$ cat src/rtl/clkdiv_pkg.sv
// Shared types and constants for the programmable clock divider controller.
package clkdiv_pkg;

    typedef enum logic [1:0] {
        IDLE = 2'd0,
        RUN  = 2'd1,
        PEND = 2'd2
    } state_e;

    // Smallest ratio that still gives at least one high and one low cycle.
    localparam int MIN_DIV       = 2;
    localparam int DIV_DEFAULT   = 3;
    localparam int CNT_W_DEFAULT = 8;

endpackage

$ cat src/rtl/clkdiv_counter.sv
// Period counter with high-phase compare; clk_o and tick are registered from next-state values.
module clkdiv_counter
    import clkdiv_pkg::*;
#(
    parameter int CNT_W       = CNT_W_DEFAULT,
    parameter int DEFAULT_DIV = DIV_DEFAULT
) (
    input  logic             clk_i,
    input  logic             rst_n,
    input  logic             adv_i,
    input  logic             en_next_i,
    input  logic             load_i,
    input  logic [CNT_W-1:0] load_div_i,
    output logic             boundary_o,
    output logic             clk_o,
    output logic             tick_o
);

    logic [CNT_W-1:0] cnt_q, cnt_d;
    logic [CNT_W-1:0] div_q, div_d;
    logic             clk_q, clk_d;
    logic             tick_q, tick_d;

    always_comb begin
        boundary_o = adv_i && (cnt_q == (div_q - CNT_W'(1)));
        cnt_d      = (adv_i && !boundary_o) ? (cnt_q + CNT_W'(1)) : '0;
        div_d      = load_i ? load_div_i : div_q;
        // Outputs are decoded from the values the counter will hold next cycle,
        // so the registered clk_o/tick line up with the count they describe.
        clk_d      = en_next_i && (cnt_d < (div_d >> 1));
        tick_d     = en_next_i && (cnt_d == '0);
    end

    always_ff @(posedge clk_i or negedge rst_n) begin
        if (!rst_n) begin
            cnt_q  <= '0;
            div_q  <= CNT_W'(DEFAULT_DIV);
            clk_q  <= 1'b0;
            tick_q <= 1'b0;
        end else begin
            cnt_q  <= cnt_d;
            div_q  <= div_d;
            clk_q  <= clk_d;
            tick_q <= tick_d;
        end
    end

    assign clk_o  = clk_q;
    assign tick_o = tick_q;

endmodule

$ cat src/rtl/clkdiv_ctrl.sv
// Glitch-free programmable clock divider: run/stop FSM, ratio handshake and pending ratio.
module clkdiv_ctrl
    import clkdiv_pkg::*;
#(
    parameter int CNT_W       = CNT_W_DEFAULT,
    parameter int DEFAULT_DIV = DIV_DEFAULT
) (
    input  logic             clk_i,
    input  logic             rst_n,
    input  logic             run,
    input  logic             cfg_valid,
    input  logic [CNT_W-1:0] cfg_div,
    output logic             cfg_ready,
    output logic             cfg_err,
    output logic             busy,
    output logic             clk_o,
    output logic             tick
);

    state_e           state_q, state_d;
    logic [CNT_W-1:0] pend_q, pend_d;
    logic             err_q, err_d;
    logic             load;
    logic [CNT_W-1:0] load_div;
    logic             boundary;
    logic             accept;
    logic             div_ok;

    function automatic logic div_valid(input logic [CNT_W-1:0] d);
        return d >= CNT_W'(MIN_DIV);
    endfunction

    assign busy      = (state_q == PEND);
    assign cfg_ready = !busy;
    assign accept    = cfg_valid && cfg_ready;
    assign div_ok    = div_valid(cfg_div);
    assign cfg_err   = err_q;

    always_comb begin
        state_d  = state_q;
        pend_d   = pend_q;
        err_d    = accept && !div_ok;
        load     = 1'b0;
        load_div = pend_q;
        case (state_q)
            IDLE: begin
                if (accept && div_ok) begin
                    load     = 1'b1;
                    load_div = cfg_div;
                end
                if (run) state_d = RUN;
            end
            RUN: begin
                if (boundary && !run) begin
                    // Stopping here: no period is left to protect, so load immediately.
                    state_d = IDLE;
                    if (accept && div_ok) begin
                        load     = 1'b1;
                        load_div = cfg_div;
                    end
                end else if (accept && div_ok) begin
                    state_d = PEND;
                    pend_d  = cfg_div;
                end
            end
            PEND: begin
                if (boundary) begin
                    load     = 1'b1;
                    load_div = pend_q;
                    state_d  = run ? RUN : IDLE;
                end
            end
            default: state_d = IDLE;
        endcase
    end

    always_ff @(posedge clk_i or negedge rst_n) begin
        if (!rst_n) begin
            state_q <= IDLE;
            pend_q  <= '0;
            err_q   <= 1'b0;
        end else begin
            state_q <= state_d;
            pend_q  <= pend_d;
            err_q   <= err_d;
        end
    end

    clkdiv_counter #(
        .CNT_W       (CNT_W),
        .DEFAULT_DIV (DEFAULT_DIV)
    ) u_counter (
        .clk_i      (clk_i),
        .rst_n      (rst_n),
        .adv_i      (state_q != IDLE),
        .en_next_i  (state_d != IDLE),
        .load_i     (load),
        .load_div_i (load_div),
        .boundary_o (boundary),
        .clk_o      (clk_o),
        .tick_o     (tick)
    );

endmodule

$ cat config.mk
export PLATFORM = ihp-sg13g2
export DESIGN_NAME = clkdiv_ctrl
export DESIGN_NICKNAME = d
export VERILOG_FILES = /design/src/rtl/clkdiv_pkg.sv /design/src/rtl/clkdiv_counter.sv /design/src/rtl/clkdiv_ctrl.sv
export SDC_FILE = /design/constraint.sdc
export NUM_CORES = 1
export LEC_CHECK = 0
export ABC_AREA = 1
export BUFFER_PORTS_ARGS = -buffer_cell sg13g2_buf_2
export CAP_MARGIN = 20
export CORE_MARGIN = 18
export CORE_UTILIZATION = 64
export DETAILED_ROUTE_END_ITERATION = 12
export HOLD_SLACK_MARGIN = 0.08
export PLACE_DENSITY = 0.86
export SYNTH_ARGS = -nofsm -noshare
export SYNTH_HDL_FRONTEND = slang
export SYNTH_SLANG_ARGS = --single-unit
$ cat constraint.sdc
create_clock -name clk_i -period 2.9 [get_ports clk_i]
set_clock_uncertainty 0.15 [all_clocks]
set_input_delay 0.145 -clock clk_i [delete_from_list [all_inputs] [get_ports clk_i]]
set_output_delay 0.145 -clock clk_i [all_outputs]
set_load 0.005 [all_outputs]
# After elaboration in Yosys (flattened, before gate mapping)
# Cells that the tools add are included.
[totals] reg_bits=29 in_bits=12 out_inout_bits=5 word_cells=48
[op_classes] add_sub_neg=2 n_lt_le_gt_ge=2 eq_ne=3 mux=15 bitwise_logic=1 n_reduce_logical=17
[op_table] op="8-bit 2-to-1 mux" n=4
[op_table] op="8-bit case mux with 2 select lines" n=1
[op_table] op="8-bit by 1-bit adder with 8-bit output, second input constant" n=1
[op_table] op="8-bit equality test" n=1
[op_table] op="8-bit by 2-bit >= comparator with 1-bit output, second input constant" n=1
[op_table] op="1-bit logical AND" n=8
[op_table] op="8-bit logical NOT" n=1
[op_table] op="8-bit by 7-bit less-than comparator with 1-bit output" n=1
[op_table] op="2-bit 2-to-1 mux" n=4
[op_table] op="8-bit by 1-bit subtractor with 8-bit output, second input constant" n=1
[op_table] op="2-bit case mux with 3 select lines" n=1
[op_table] op="1-bit logical NOT" n=4
[op_table] op="1-bit 2-to-1 mux" n=4
[op_table] op="2-bit nonzero test" n=2
[op_table] op="1-bit case mux with 3 select lines" n=1
[op_table] op="2-bit by 1-bit equality test with 1-bit output, second input constant" n=1
[op_table] op="2-bit equality test, second input constant" n=1
[op_table] op="2-bit logical NOT" n=1
[op_table] op="2-bit AND reduction" n=1
[op_table] op="1-bit NOT" n=1

# Depth between registers and ports, before layout
# Gate-level depths: netlist of the first run.
[logic_depth] depth_word=10 ltp_mapped=23 ltp_nobuf=22

# Modules after synthesis
# Synthesis of the first run repeated with hierarchy kept, for this count alone.
[unflattened] cells_unflattened=251 area_unflattened_um2=3287.6
[by_module_without_submodules] module="clkdiv_counter" instances=1 cells_per_inst=154 area_per_inst_um2=2052.0 seq_area_each_um2=881.8
[by_module_without_submodules] module="clkdiv_ctrl" instances=1 cells_per_inst=97 area_per_inst_um2=1235.6 seq_area_each_um2=538.9

# Worst setup path before layout of the first run
# No wires, ideal clock.
[synth_timing] kind="reg2reg" start="register u_counter.div_q[1]" end="register u_counter.clk_q, in the netlist u_counter.clk_o" setup_time_ns=0.122 arrival_ns=1.551 required_time_ns=2.628 path_slack_ns=1.077 path_stages_with_launch=21 path_buffers=2 period_less_slack_ns=1.823 path_cell_list="dfrbpq_1 -> nand2_2 -> nor3_2 -> nand3_1 -> nand2_1 -> xnor2_1 -> nor2_2 -> nand3_1 -> buf_4 -> nand2_2 -> nand2_2 -> nand2_2 -> buf_8 -> nor2_1 -> nor3_2 -> nand2_1 -> nand2_1 -> nand2_1 -> nand2_1 -> nand2_1 -> a21oi_2"
[synth_via] elab_chain_len=9 word_cells_on_any_way=19 cone_classes="1 x add/sub; 1 x order compare; 1 x eq/ne; 10 x mux; 6 x reduce/logical"
[synth_lines] element="from (decl)" line="clkdiv_counter.sv:20" source="logic [CNT_W-1:0] div_q, div_d;"
[synth_lines] element="from (signal assigned)" line="clkdiv_counter.sv:37" source="div_q <= CNT_W'(DEFAULT_DIV);"
[synth_lines] element="from (signal assigned)" line="clkdiv_counter.sv:42" source="div_q <= div_d;"
[synth_lines] element="8-bit by 1-bit subtractor with 8-bit output" line="clkdiv_counter.sv:25" source="boundary_o = adv_i && (cnt_q == (div_q - CNT_W'(1)));"
[synth_lines] element="8-bit equality test" line="clkdiv_counter.sv:25"
[synth_lines] element="1-bit logical AND" line="clkdiv_counter.sv:25"
[synth_lines] element="1-bit logical AND" line="clkdiv_ctrl.sv:54" source="if (boundary && !run) begin"
[synth_lines] element="1-bit 2-to-1 mux / 8-bit 2-to-1 mux (equally long branches)" line="clkdiv_ctrl.sv:54"
[synth_lines] element="1-bit case mux with 3 select lines / 8-bit case mux with 2 select lines (equally long branches)" line="clkdiv_ctrl.sv:45" source="case (state_q)"
[synth_lines] element="8-bit 2-to-1 mux" line="clkdiv_counter.sv:27" source="div_d = load_i ? load_div_i : div_q;"
[synth_lines] element="8-bit by 7-bit less-than comparator with 1-bit output" line="clkdiv_counter.sv:30" source="clk_d = en_next_i && (cnt_d < (div_d >> 1));"
[synth_lines] element="1-bit logical AND (*)" line="clkdiv_counter.sv:30"
[synth_lines] element="named net u_counter.clk_d" line="clkdiv_counter.sv:21" source="logic clk_q, clk_d;"
[synth_lines] element="to (signal assigned)" line="clkdiv_counter.sv:43" source="clk_q <= clk_d;"
[synth_lines] element="to (decl)" line="clkdiv_counter.sv:21"
# Mark *: on every way through the listed nets, which the timed path passes. The rest lies on a longest branch.
# A chain may end at the register's enable or synchronous reset.

# Worst setup path after layout of the first run
[layout_timing] start="register u_counter.div_q[0]" end="register u_counter.clk_q, in the netlist u_counter.clk_o"
[layout_via] elab_chain_len=9 word_cells_on_any_way=19 cone_classes="1 x add/sub; 1 x order compare; 1 x eq/ne; 10 x mux; 6 x reduce/logical"
[layout_lines] element="8-bit by 1-bit subtractor with 8-bit output (*)" line="clkdiv_counter.sv:25"
[layout_lines] element="8-bit equality test (*)" line="clkdiv_counter.sv:25"
[layout_lines] element="1-bit logical AND (*)" line="clkdiv_counter.sv:25"
[layout_lines] element="1-bit logical AND" line="clkdiv_ctrl.sv:54"
[layout_lines] element="1-bit 2-to-1 mux / 8-bit 2-to-1 mux (equally long branches)" line="clkdiv_ctrl.sv:54"
[layout_lines] element="1-bit case mux with 3 select lines / 8-bit case mux with 2 select lines (equally long branches)" line="clkdiv_ctrl.sv:45"
[layout_lines] element="8-bit 2-to-1 mux" line="clkdiv_counter.sv:27"
[layout_lines] element="8-bit by 7-bit less-than comparator with 1-bit output" line="clkdiv_counter.sv:30"
[layout_lines] element="1-bit logical AND (*)" line="clkdiv_counter.sv:30"
[layout_lines] element="named net u_counter.clk_d" line="clkdiv_counter.sv:21"
# Marks and branches as above.

==> flow_summary.toml, run 1 <==
[floorplanning]
start_util_pct = 66.1
taps = 0
die_area_sq_mm = 0.0121
dieHeight_um = 110
die_width_um = 110
row_count = 19
pin_count = 17
design.core.area_sq_mm = 0.00527

[final_layout]
mostFrequentLayoutCells = "64 x nand2_1, 44 x inv_1, 39 x nor2_1"
final_common_cell = "nand2_1"
nets = 331
area_growth_pct = 11.8
instances_no_fill = 320
insertedDiodeCount = 0
drive_above_1_share_pct = 12.8
fillCellCount = 275

[power]
seq_power_share_pct = 48.2
power.internal_uw = 1090
power_frac_comb_pct = 39.0
power_density_mw_per_mm2 = 427
p_leak_uw = 0.102
p_sw_uw = 571
peakVddDrop_v = 0.00448
power.share.clock_pct = 12.8
sw_frac_of_total_pct = 34.3

[global_route]
grt_use_metal2_pct = 20.1
use_metal4_pct = 0
grt_start_max_net_pins = 9
track_usage_pct = 7.60
grtUsagemetal3_pct = 11.4
grt_pass1_wl_mm = 10.2
grt_pass1_vias = 1809
antenna_found_initial = 0
busiest_layer = "Metal2"
overflow = 0

[critical_path]
crit_required_ns = 2.85
cpMaxStageDelayCell = "nand3_1"
cp_slowest_stage_delay_ns = 0.31
crit_family = "simple AND/OR/NAND/NOR gates"
crit_path_frequent_cell = "nand2_1"
crit_fanout = 8
timing_worst_setup_path_type = "register to register"
cp.arrival_ns = 2.37
path_cells = "nand2_2, nor3_2, nand3_1, nand2_1, xnor2_1, nor2_2, nand3_1, nand2_2, nand2_2, nand2_2, buf_1, inv_1, nand2_1, a21oi_1, nor2_1, nand2_1, nand2_1, nand2_1, nand2_1, a21oi_2"
rrSetupSlack_ns = 0.47
endpoint_kind = "register"
regToRegStartpoint = "u_counter.div_q[0]"
reg2reg_depth = 20
critPathLaunchType = "register"
worst-path-buf-inv = 2
r2r-end = "u_counter.clk_o"

[clocking]
cts_tree = "built"
clk-insertion-delay-late_ns = 0.22
cts_max_path_buffers = 2
clkTransAtPathRegs_ns = 0.04
clockRootBuffer = "buf_4"
cts_buffers = 9
cts.sinks = 29
h-tree-depth = 3
post_cts.repair.setup_buffers = 0

[routing]
vias = 1879
dr.pass1.iters = 4
postRouteAntennaNets = 0
routed_via_density = 5.87
drc = 0
totalWireLength_mm = 6.08
drt_iter0_markers = 146
wire_per_inst_um = 19.0

[sta]
layout_min_cycle_time_ns = 2.43
tightestPinTransition_ns = 0.324
timing.hold.ws_ns = 0.122
finalMaxSlewViolations = 0
setup_violations = 0
fmax_ghz = 0.412
fin_tns_setup_ns = 0
slew_headroom_pct = 87.1
drv_fanout = 0
fin_crit_sh_pct = 83.7
grt_setup_unrepaired = "no"
hold_viol = 0

[placed_design]
dp_cells = 300
port-buffer-count = 16
dp_hpwl_mm = 4.60
globalplace.congestion = 0.528

[yosys]
yosysWarnings = 1
synth_area_sq_mm = 0.00349
syn_nets = 291
avgSynthCellArea_sq_um = 12.5
synth_ff_type = "dfrbpq_1"
synth_seq_area_share_pct = 40.8
synth_seq_cells = 29
syn-instance-count = 279
synthDistinctLibCells = 26

[status]
status = "complete, no violations"

[worst_hold_path]
hold_path_depth = 5
hold_class = "primary input to register"
min-delay-start = "cfg_div[2]"
hold_end = "pend_q[2]"

[flow_run]
maxCapViolCount = 0
-- power by group through the flow --
| stage | Clock [uW] | Sequential (uW) | Combinational [uW] |
|---|---|---|---|
| floorplan | 0 | 792 | 500 |
| global placement | 0 | 807 | 615 |
| detailed placement | 0 | 808 | 629 |
| CTS | 216 | 802 | 638 |
| global route | 237 | 812 | 739 |
| finish | 212 | 802 | 648 |
-- cell type report --
| class | count | area [sq um] | area share [%] |
|---|---|---|---|
| clock buffer | 9 | 131 | 3.35 |
| sequential | 29 | 1420 | 36.5 |
| inverter | 43 | 238 | 6.10 |
| timing repair buffer | 34 | 348 | 8.94 |
| multi-input combinational | 202 | 1740 | 44.7 |
| clock inverter | 3 | 16.3 | 0.419 |
-- Yosys cell counts, types with 3 or more instances --
library cell	count	area (sq um)
nand2b_1	4	36.3
nor2_2	4	43.5
a21oi_1	11	99.8
nand4_1	5	54.4
nor2b_1	5	45.4
nand3_1	14	127
nand2_1	64	464
dfrbpq_1	29	1420
nor2_1	39	283
xnor2_1	3	43.5
o21ai_1	21	191
nand2_2	7	76.2
a22oi_1	7	75.9
nor3_1	10	90.7
inv_1	41	223
-- per-layer routing --
layer	vias to the layer above	wire (um)
Metal5	-	0
Metal4	0	427
Metal3	76	2510
Metal2	813	3150
Metal1	990	-
-- what timing repair did --
action / CTS / global route
hold endpoints to repair: 9 / 0
gates resized for setup: 0 / 0
hold buffers: 8 / 0
-- kinds of logic after synthesis --
logic type,count (synthesis),share of synthesized area (%)
buffers and inverters,48,9.21
AO/OA/AOI/OAI,40,10.9
XOR/XNOR,4,1.67
flip-flops,29,40.8
multiplexers,1,0.521
AND/OR/NAND/NOR,157,36.9
-- state kept, by name, summed over array words and instances, names as in the netlist --
| signal | cells |
|---|---|
| u_counter.cnt_q | 8 |
| u_counter.tick_o | 1 |
| state_q | 2 |
| pend_q | 8 |
| u_counter.clk_o | 1 |
| u_counter.div_q | 8 |
| cfg_err | 1 |
-- worst min-delay path, stage by stage --
cell and delay [ns]:
buf_2 0.06, a21oi_1 0.10, inv_1 0.06, nand2_1 0.05
o21ai_1 0.04
-- per-stage QoR --
step	setup slack [ns]	total power [uW]	util (%)	instance area, sq um
2_1_floorplan	1.08	1290	-	3490
3_3_place_gp	0.617	1420	68.6	3620
3_5_place_dp	0.517	1440	68.6	3620
4_1_cts	0.503	1660	73.9	3900
5_1_grt	0.185	1790	73.9	3900
6_report	0.473	1660	73.9	3900
-- worst max-delay path by stage --
stage	start	slack, ns	depth (start not counted)	end
floorplan	u_counter.div_q[1]	1.08	20	u_counter.clk_o
global placement	u_counter.div_q[0]	0.62	20	u_counter.clk_o
detailed placement	u_counter.div_q[0]	0.52	20	u_counter.clk_o
CTS	u_counter.div_q[0]	0.50	20	u_counter.clk_o
global route	u_counter.div_q[0]	0.19	20	u_counter.clk_o
finish	u_counter.div_q[0]	0.47	20	u_counter.clk_o
Power figures use the tool's default switching activity.
==> run 2, diff against run 1 <==
- CORE_UTILIZATION: 64 -> 54
- PLACE_DENSITY: 0.86 -> 0.77
- clock period: 2.9 -> 2.1 ns (I/O delays scaled with it)
==> run 2 against run 1 <==
Effect of this change:
- first-iteration DRC count is 13% lower
- final area increased by 9.2%
- count of clock-buffer cells in the layout is the same
- sequential power rose by 38%
- final cell count rose by 8.1%
- routed wire length grew 12%
- worst hold slack gained 0.043 ns
- utilization decreased by 6.6 points
- via count increased by 7.1%
- combinational power up 65%
- fmax is 21% higher
- register-to-register slack worse by 0.38 ns
- critical endpoint unchanged
==> flow_summary.toml, run 2 (synthesized netlist as in run 1, its figures left out) <==
[critical_path]
critPathLaunchType = "register"
crit_fanout = 6
path_cells = "nand2_2, nor3_2, nand3_1, nand2_1, xnor2_1, nor2_2, nand3_1, buf_4, nand2_1, nand3_1, nand2_1, nor2b_2, nor2_1, nor2b_1, nor2_2, nand2_2, nand2_2, nand2_2, a21oi_2"
endpoint_kind = "register"
cp.arrival_ns = 1.96
timing_worst_setup_path_type = "register to register"
crit_path_frequent_cell = "nand2_2"
cp_slowest_stage_delay_ns = 0.21
crit_required_ns = 2.04
cpMaxStageDelayCell = "dfrbpq_2"

[routing]
routed_via_density = 5.82
dr.pass1.iters = 4
totalWireLength_mm = 6.84
wire_per_inst_um = 19.8
vias = 2012
drt_iter0_markers = 127
postRouteAntennaNets = 0
drc = 0

[worst_hold_path]
hold_class = "primary input to register"

[power]
power.internal_uw = 1600
peakVddDrop_v = 0.00768
sw_frac_of_total_pct = 35.5
seq_power_share_pct = 44.7
p_leak_uw = 0.155
power_frac_comb_pct = 43.2
p_sw_uw = 882
power_density_mw_per_mm2 = 584
power.share.clock_pct = 12.2

[final_layout]
fin_util_pct = 67.3
mostFrequentLayoutCells = "55 x nand2_1, 43 x inv_1, 33 x nor2_1"
multi_input_area_sq_mm = 0.00185
drive_above_1_share_pct = 20.5
stdcell_area_sq_mm = 0.00425
nets = 357
instances_no_fill = 346
top_regs = "pend_q (8), u_counter.cnt_q (8), u_counter.div_q (8)"
fillCellCount = 321
seq_area_sq_mm = 0.00143
area_growth_pct = 22.1
final_common_cell = "nand2_1"
insertedDiodeCount = 0

[sta]
hold_viol = 0
layout_min_cycle_time_ns = 2.01
fmax_ghz = 0.497
drv_fanout = 0
slew_headroom_pct = 91.1
tightestPinTransition_ns = 0.222
fin_crit_sh_pct = 95.8
finalMaxSlewViolations = 0
grt_setup_unrepaired = "yes"
setup_violations = 0

[clocking]
cts_tree = "built"
cts_buffers = 9
clockRootBuffer = "buf_4"
clk-insertion-delay-late_ns = 0.21
cts_max_path_buffers = 2
h-tree-depth = 3
clkTransAtPathRegs_ns = 0.04
cts.sinks = 29

[global_route]
grt_start_max_net_pins = 9
grt_pass1_wl_mm = 10.6
track_usage_pct = 6.87
antenna_found_initial = 0
overflow = 0
grt_pass1_vias = 1831

[floorplanning]
row_count = 21
die_area_sq_mm = 0.0135
design.core.area_sq_mm = 0.00633
start_util_pct = 55.1
dieHeight_um = 116
die_width_um = 116
pin_count = 17
taps = 0

[placed_design]
dp_hpwl_mm = 4.91
dp_cells = 306
port-buffer-count = 16
place_area_sq_mm = 0.00367
globalplace.congestion = 0.504

[status]
status = "complete, no violations"

[flow_run]
maxCapViolCount = 0
[run 2: cell count changes in the layout (fill, tap and decap cells not counted), moves of 5 or more]
cell | previous run | this run
nor3_1 | 10 | 5
nor3_2 | 2 | 7
nand2_2 | 7 | 16
buf_1 | 10 | 30
nand2_1 | 64 | 55
nor2_2 | 4 | 10
nor2_1 | 39 | 33
[run 2: per-stage QoR]
step / hold slack, ns / total power, uW / TNS, ns / setup WS (ns)
2_1_floorplan: 0.0520 / 1780 / 0 / 0.277
3_3_place_gp: 0.127 / 1980 / -0.0568 / -0.0484
3_5_place_dp: 0.132 / 2010 / -0.0182 / -0.0112
4_1_cts: 0.138 / 2340 / 0 / 0.00431
5_1_grt: 0.202 / 2650 / -0.0875 / -0.0875
6_report: 0.166 / 2480 / 0 / 0.0881
[run 2: path summary, 6_finish.rpt]
check                           slack (ns)               start  cells after the start            endpoint
max in group asynchronous             1.03               rst_n                      4  u_counter.div_q[3]
worst max-delay path                  0.09  u_counter.div_q[1]                     19     u_counter.clk_o
worst max register to register        0.09  u_counter.div_q[1]                     19     u_counter.clk_o
worst min register to register        0.18           pend_q[0]                      2           pend_q[0]
worst min-delay path                  0.17          cfg_div[3]                      7           pend_q[3]
min in group asynchronous             0.27               rst_n                      2           pend_q[7]
[run 2: worst max-delay path, delay by kind of cell (launching register included)]
family	cells	cell delay, ns
buffers and inverters	1	0.13
DFF	1	0.21
and+or+nand+nor	16	1.25
AOI/OAI and AO/OA	1	0.06
xor gates and xnor gates	1	0.10
[run 2: what timing repair did]
action | in CTS | in global routing
gates resized for setup | 5 | 26
setup buffers | 2 | 15
endpoints found under the hold margin | 11 | 0
cloned | 0 | 0
setup endpoints to repair | 2 | 6
pin swaps | 3 | 13
hold buffers | 11 | 0
[run 2: power groups by stage]
stage                     clock network (uW)  registers (uW)  logic [uW]
after floorplan                            0            1090         691
after global placement                     0            1110         872
after detailed placement                   0            1110         893
after CTS                                309            1110         924
after global routing                     331            1120        1200
final                                    302            1110        1070
[run 2: layout make-up]
cell class	count	share of cell area [%]
Sequential cell	29	33.5
Inverter	43	5.71
Multi-Input combinational cell	202	43.5
Clock buffer	9	3.07
Clock inverter	3	0.384
Timing Repair Buffer	60	13.9
[run 2: per-layer routing]
| layer | routed length (um) | vias to the layer above | track usage [%] |
|---|---|---|---|
| Metal5 | 0 | - | 0 |
| Metal4 | 480 | 0 | 0 |
| Metal3 | 2640 | 86 | 9.67 |
| Metal2 | 3720 | 883 | 19.1 |
| Metal1 | - | 1043 | - |
==> run 3, diff against run 2 <==
- PLACE_DENSITY: 0.77 -> 0.78
- SYNTH_HIERARCHICAL: default -> 1
==> run 3 against run 2 <==
Effect of this change:
- area after synthesis shrank 5.7%
- largest power group unchanged
- register-to-register slack lost 0.20 ns
- the run now ends with negative setup slack unresolved
- die area shrank 3.9%
- final area shrank 1.8%
- highest routed layer unchanged
==> flow_summary.toml, run 3 <==
[yosys]
synth-simple-area-share_pct = 40.5
yosysTopAreaCell = "dfrbpq_1"
synthXorXnorAreaFrac_pct = 3.09
synth_seq_area_share_pct = 43.2
synthTopCellsByArea = "dfrbpq_1 43%, nand2_1 17%, nor2_1 5.7%"
synthDistinctLibCells = 26
synth_mux_area_share_pct = 0.552
synth_top_area_share_pct = 43.2
synth_comb_area_leader = "simple AND/OR/NAND/NOR gates"
synth-compound-area-share_pct = 5.18
avgSynthCellArea_sq_um = 13.1
synth_seq_cells = 29
synth.top_cells.by_count = "77 x nand2_1, 33 x inv_1, 29 x dfrbpq_1, 26 x nor2_1, 14 x nand3_1"
synth_ff_type = "dfrbpq_1"
syn_nets = 263
synth_most_common_cell = "nand2_1"
synth_area_sq_mm = 0.00329
syn-instance-count = 251
yosysWarnings = 4

[placed_design]
globalplace.congestion = 0.513
dp_hpwl_mm = 4.53
dpl_worst_slack_ns = -0.145
port-buffer-count = 16

[floorplanning]
start_util_pct = 55.9
row_count = 20
die_width_um = 114
dieHeight_um = 114
design.core.area_sq_mm = 0.00588
pin_count = 17
taps = 0
die_area_sq_mm = 0.0130

[power]
p_leak_uw = 0.132
p_sw_uw = 803
seq_power_share_pct = 44.4
sw_frac_of_total_pct = 32.7
peakVddDrop_v = 0.00862
power_density_mw_per_mm2 = 588
power.internal_uw = 1650
power_frac_comb_pct = 42.7
power.share.clock_pct = 12.9

[critical_path]
worst-path-buf-inv = 4
worstSetupStartpoint = "u_counter/div_q[0]"
regToRegStartpoint = "u_counter/div_q[0]"
cp.arrival_ns = 2.15
crit_path_frequent_cell = "nand2_2"
critPathLaunchType = "register"
cp_slowest_stage_delay_ns = 0.20
endpoint_kind = "register"
crit_required_ns = 2.04
crit_fanout = 8
timing_worst_setup_path_type = "register to register"
cpMaxStageDelayCell = "dfrbpq_2"
crit_family = "simple AND/OR/NAND/NOR gates"

[global_route]
grt_pass1_vias = 1756
overflow = 0
track_usage_pct = 7.07
grt_pass1_wl_mm = 10.0
grt_start_max_net_pins = 9
antenna_found_initial = 0

[sta]
layout_min_cycle_time_ns = 2.21
fin_tns_setup_ns = -0.111
tightestPinTransition_ns = 0.256
fmax_ghz = 0.452
hold_viol = 0
fin_crit_sh_pct = 105
grt_setup_unrepaired = "yes"
timing.hold.ws_ns = 0.138
finalMaxSlewViolations = 0
setup_violations = 1
drv_fanout = 0
slew_headroom_pct = 89.8
setup_ws_ns = -0.111

[final_layout]
area_growth_pct = 27.0
top_regs = "pend_q (8), u_counter/cnt_q (8), u_counter/div_q (8)"
mostFrequentLayoutCells = "71 x nand2_1, 37 x buf_1, 34 x inv_1"
nets = 342
final_common_cell = "nand2_1"
drive_above_1_share_pct = 24.6
fillCellCount = 282
insertedDiodeCount = 0

[flow_run]
maxCapViolCount = 0

[clocking]
cts_tree = "built"
clkTransAtPathRegs_ns = 0.04
clk-insertion-delay-late_ns = 0.21
cts.sinks = 29
cts_buffers = 9
h-tree-depth = 3
clockRootBuffer = "buf_4"
cts_max_path_buffers = 2

[routing]
postRouteAntennaNets = 0
vias = 1804
drt_iter0_markers = 124
totalWireLength_mm = 6.23
drc = 0
dr.pass1.iters = 4
wire_per_inst_um = 18.6
routed_via_density = 5.40

[worst_hold_path]
hold_class = "register to register"
min-delay-start = "pend_q[0]"

[status]
status = "finished with violations"
violations = "negative setup slack"
-- run 3: changes by cell type after synthesis, sizes merged, moves of 3 or more --
cell	change
nor2b	+4
o21ai	-17
inv	-5
nor2	-11
buf	-3
a22oi	-4
nand2	+12
xnor2	+3
-- run 3: metrics by stage --
stage | std cells | area (sq um) | utilization [%] | total power [uW]
after floorplan | 251 | 3290 | - | 1710
after global placement | 293 | 3610 | 61.4 | 1940
after detailed placement | 293 | 3610 | 61.4 | 1960
after CTS | 329 | 4080 | 69.5 | 2370
after global routing | 334 | 4180 | 71.0 | 2630
final | 334 | 4180 | 71.0 | 2460
-- run 3: per-layer routing --
layer   GRT usage, %  wire length (um)
Metal4             0               225
Metal2          19.4              3590
Metal3          10.0              2410
Metal5             0                 0
-- run 3: final timing paths --
path	to	slack (ns)	cells past startpoint
max reg2reg	u_counter/clk_o	-0.11	25
max	u_counter/clk_o	-0.11	25
max in group asynchronous	u_counter/cnt_q[2]	1.01	4
min in group asynchronous	state_q[0]	0.30	2
min reg2reg	pend_q[0]	0.14	2
min	pend_q[0]	0.14	2
-- run 3: kinds of logic (layout without fill, tap and decap cells) --
| logic type | count (synthesis) | count (layout) |
|---|---|---|
| AO/OA/AOI/OAI | 17 | 17 |
| XOR/XNOR | 7 | 7 |
| buffers and inverters | 40 | 123 |
| flip-flops | 29 | 29 |
| multiplexers | 1 | 1 |
| AND/OR/NAND/NOR | 157 | 157 |
-- run 3: repair_timing --
item                       CTS  global route
setup endpoints to repair    2             9
resized for setup            9            16
hold endpoints to repair    15             0
pin swaps                   12            19
setup buffers                9             7
hold buffers                12             0
-- run 3: worst register-to-register path: stages, from the launching register on --
cell and delay [ns]:
dfrbpq_2 0.20, nand2_2 0.07, nor3_2 0.13, buf_1 0.10, nand2_1 0.07, nand2_2 0.05, nand3_1 0.07, nand2_1 0.05
nand3_1 0.10, nor2_2 0.12, nand2_2 0.07, a21oi_2 0.08, buf_2 0.10, buf_8 0.08, nand3_1 0.09, nand2_1 0.06
nand2_1 0.07, inv_2 0.05, a21oi_2 0.05, nand2_2 0.05, nand2_2 0.06, nand2_2 0.05, nand2_2 0.05, nand2_1 0.05
nand2_2 0.05, a21oi_2 0.05
-- run 3: area by class of cell --
type	count	area, sq um	area share [%]
multi-input combinational	182	1690	40.4
sequential	29	1430	34.1
timing repair buffer	70	675	16.2
inverter	38	220	5.26
clock buffer	12	152	3.65
clock inverter	3	16.3	0.391
-- run 3: power groups by stage --
stage | clock [uW] | sequential [uW] | combinational (uW)
after floorplan | 0 | 1090 | 626
after global placement | 0 | 1090 | 842
after detailed placement | 0 | 1100 | 867
after CTS | 326 | 1080 | 956
after global routing | 349 | 1100 | 1180
final | 317 | 1090 | 1050
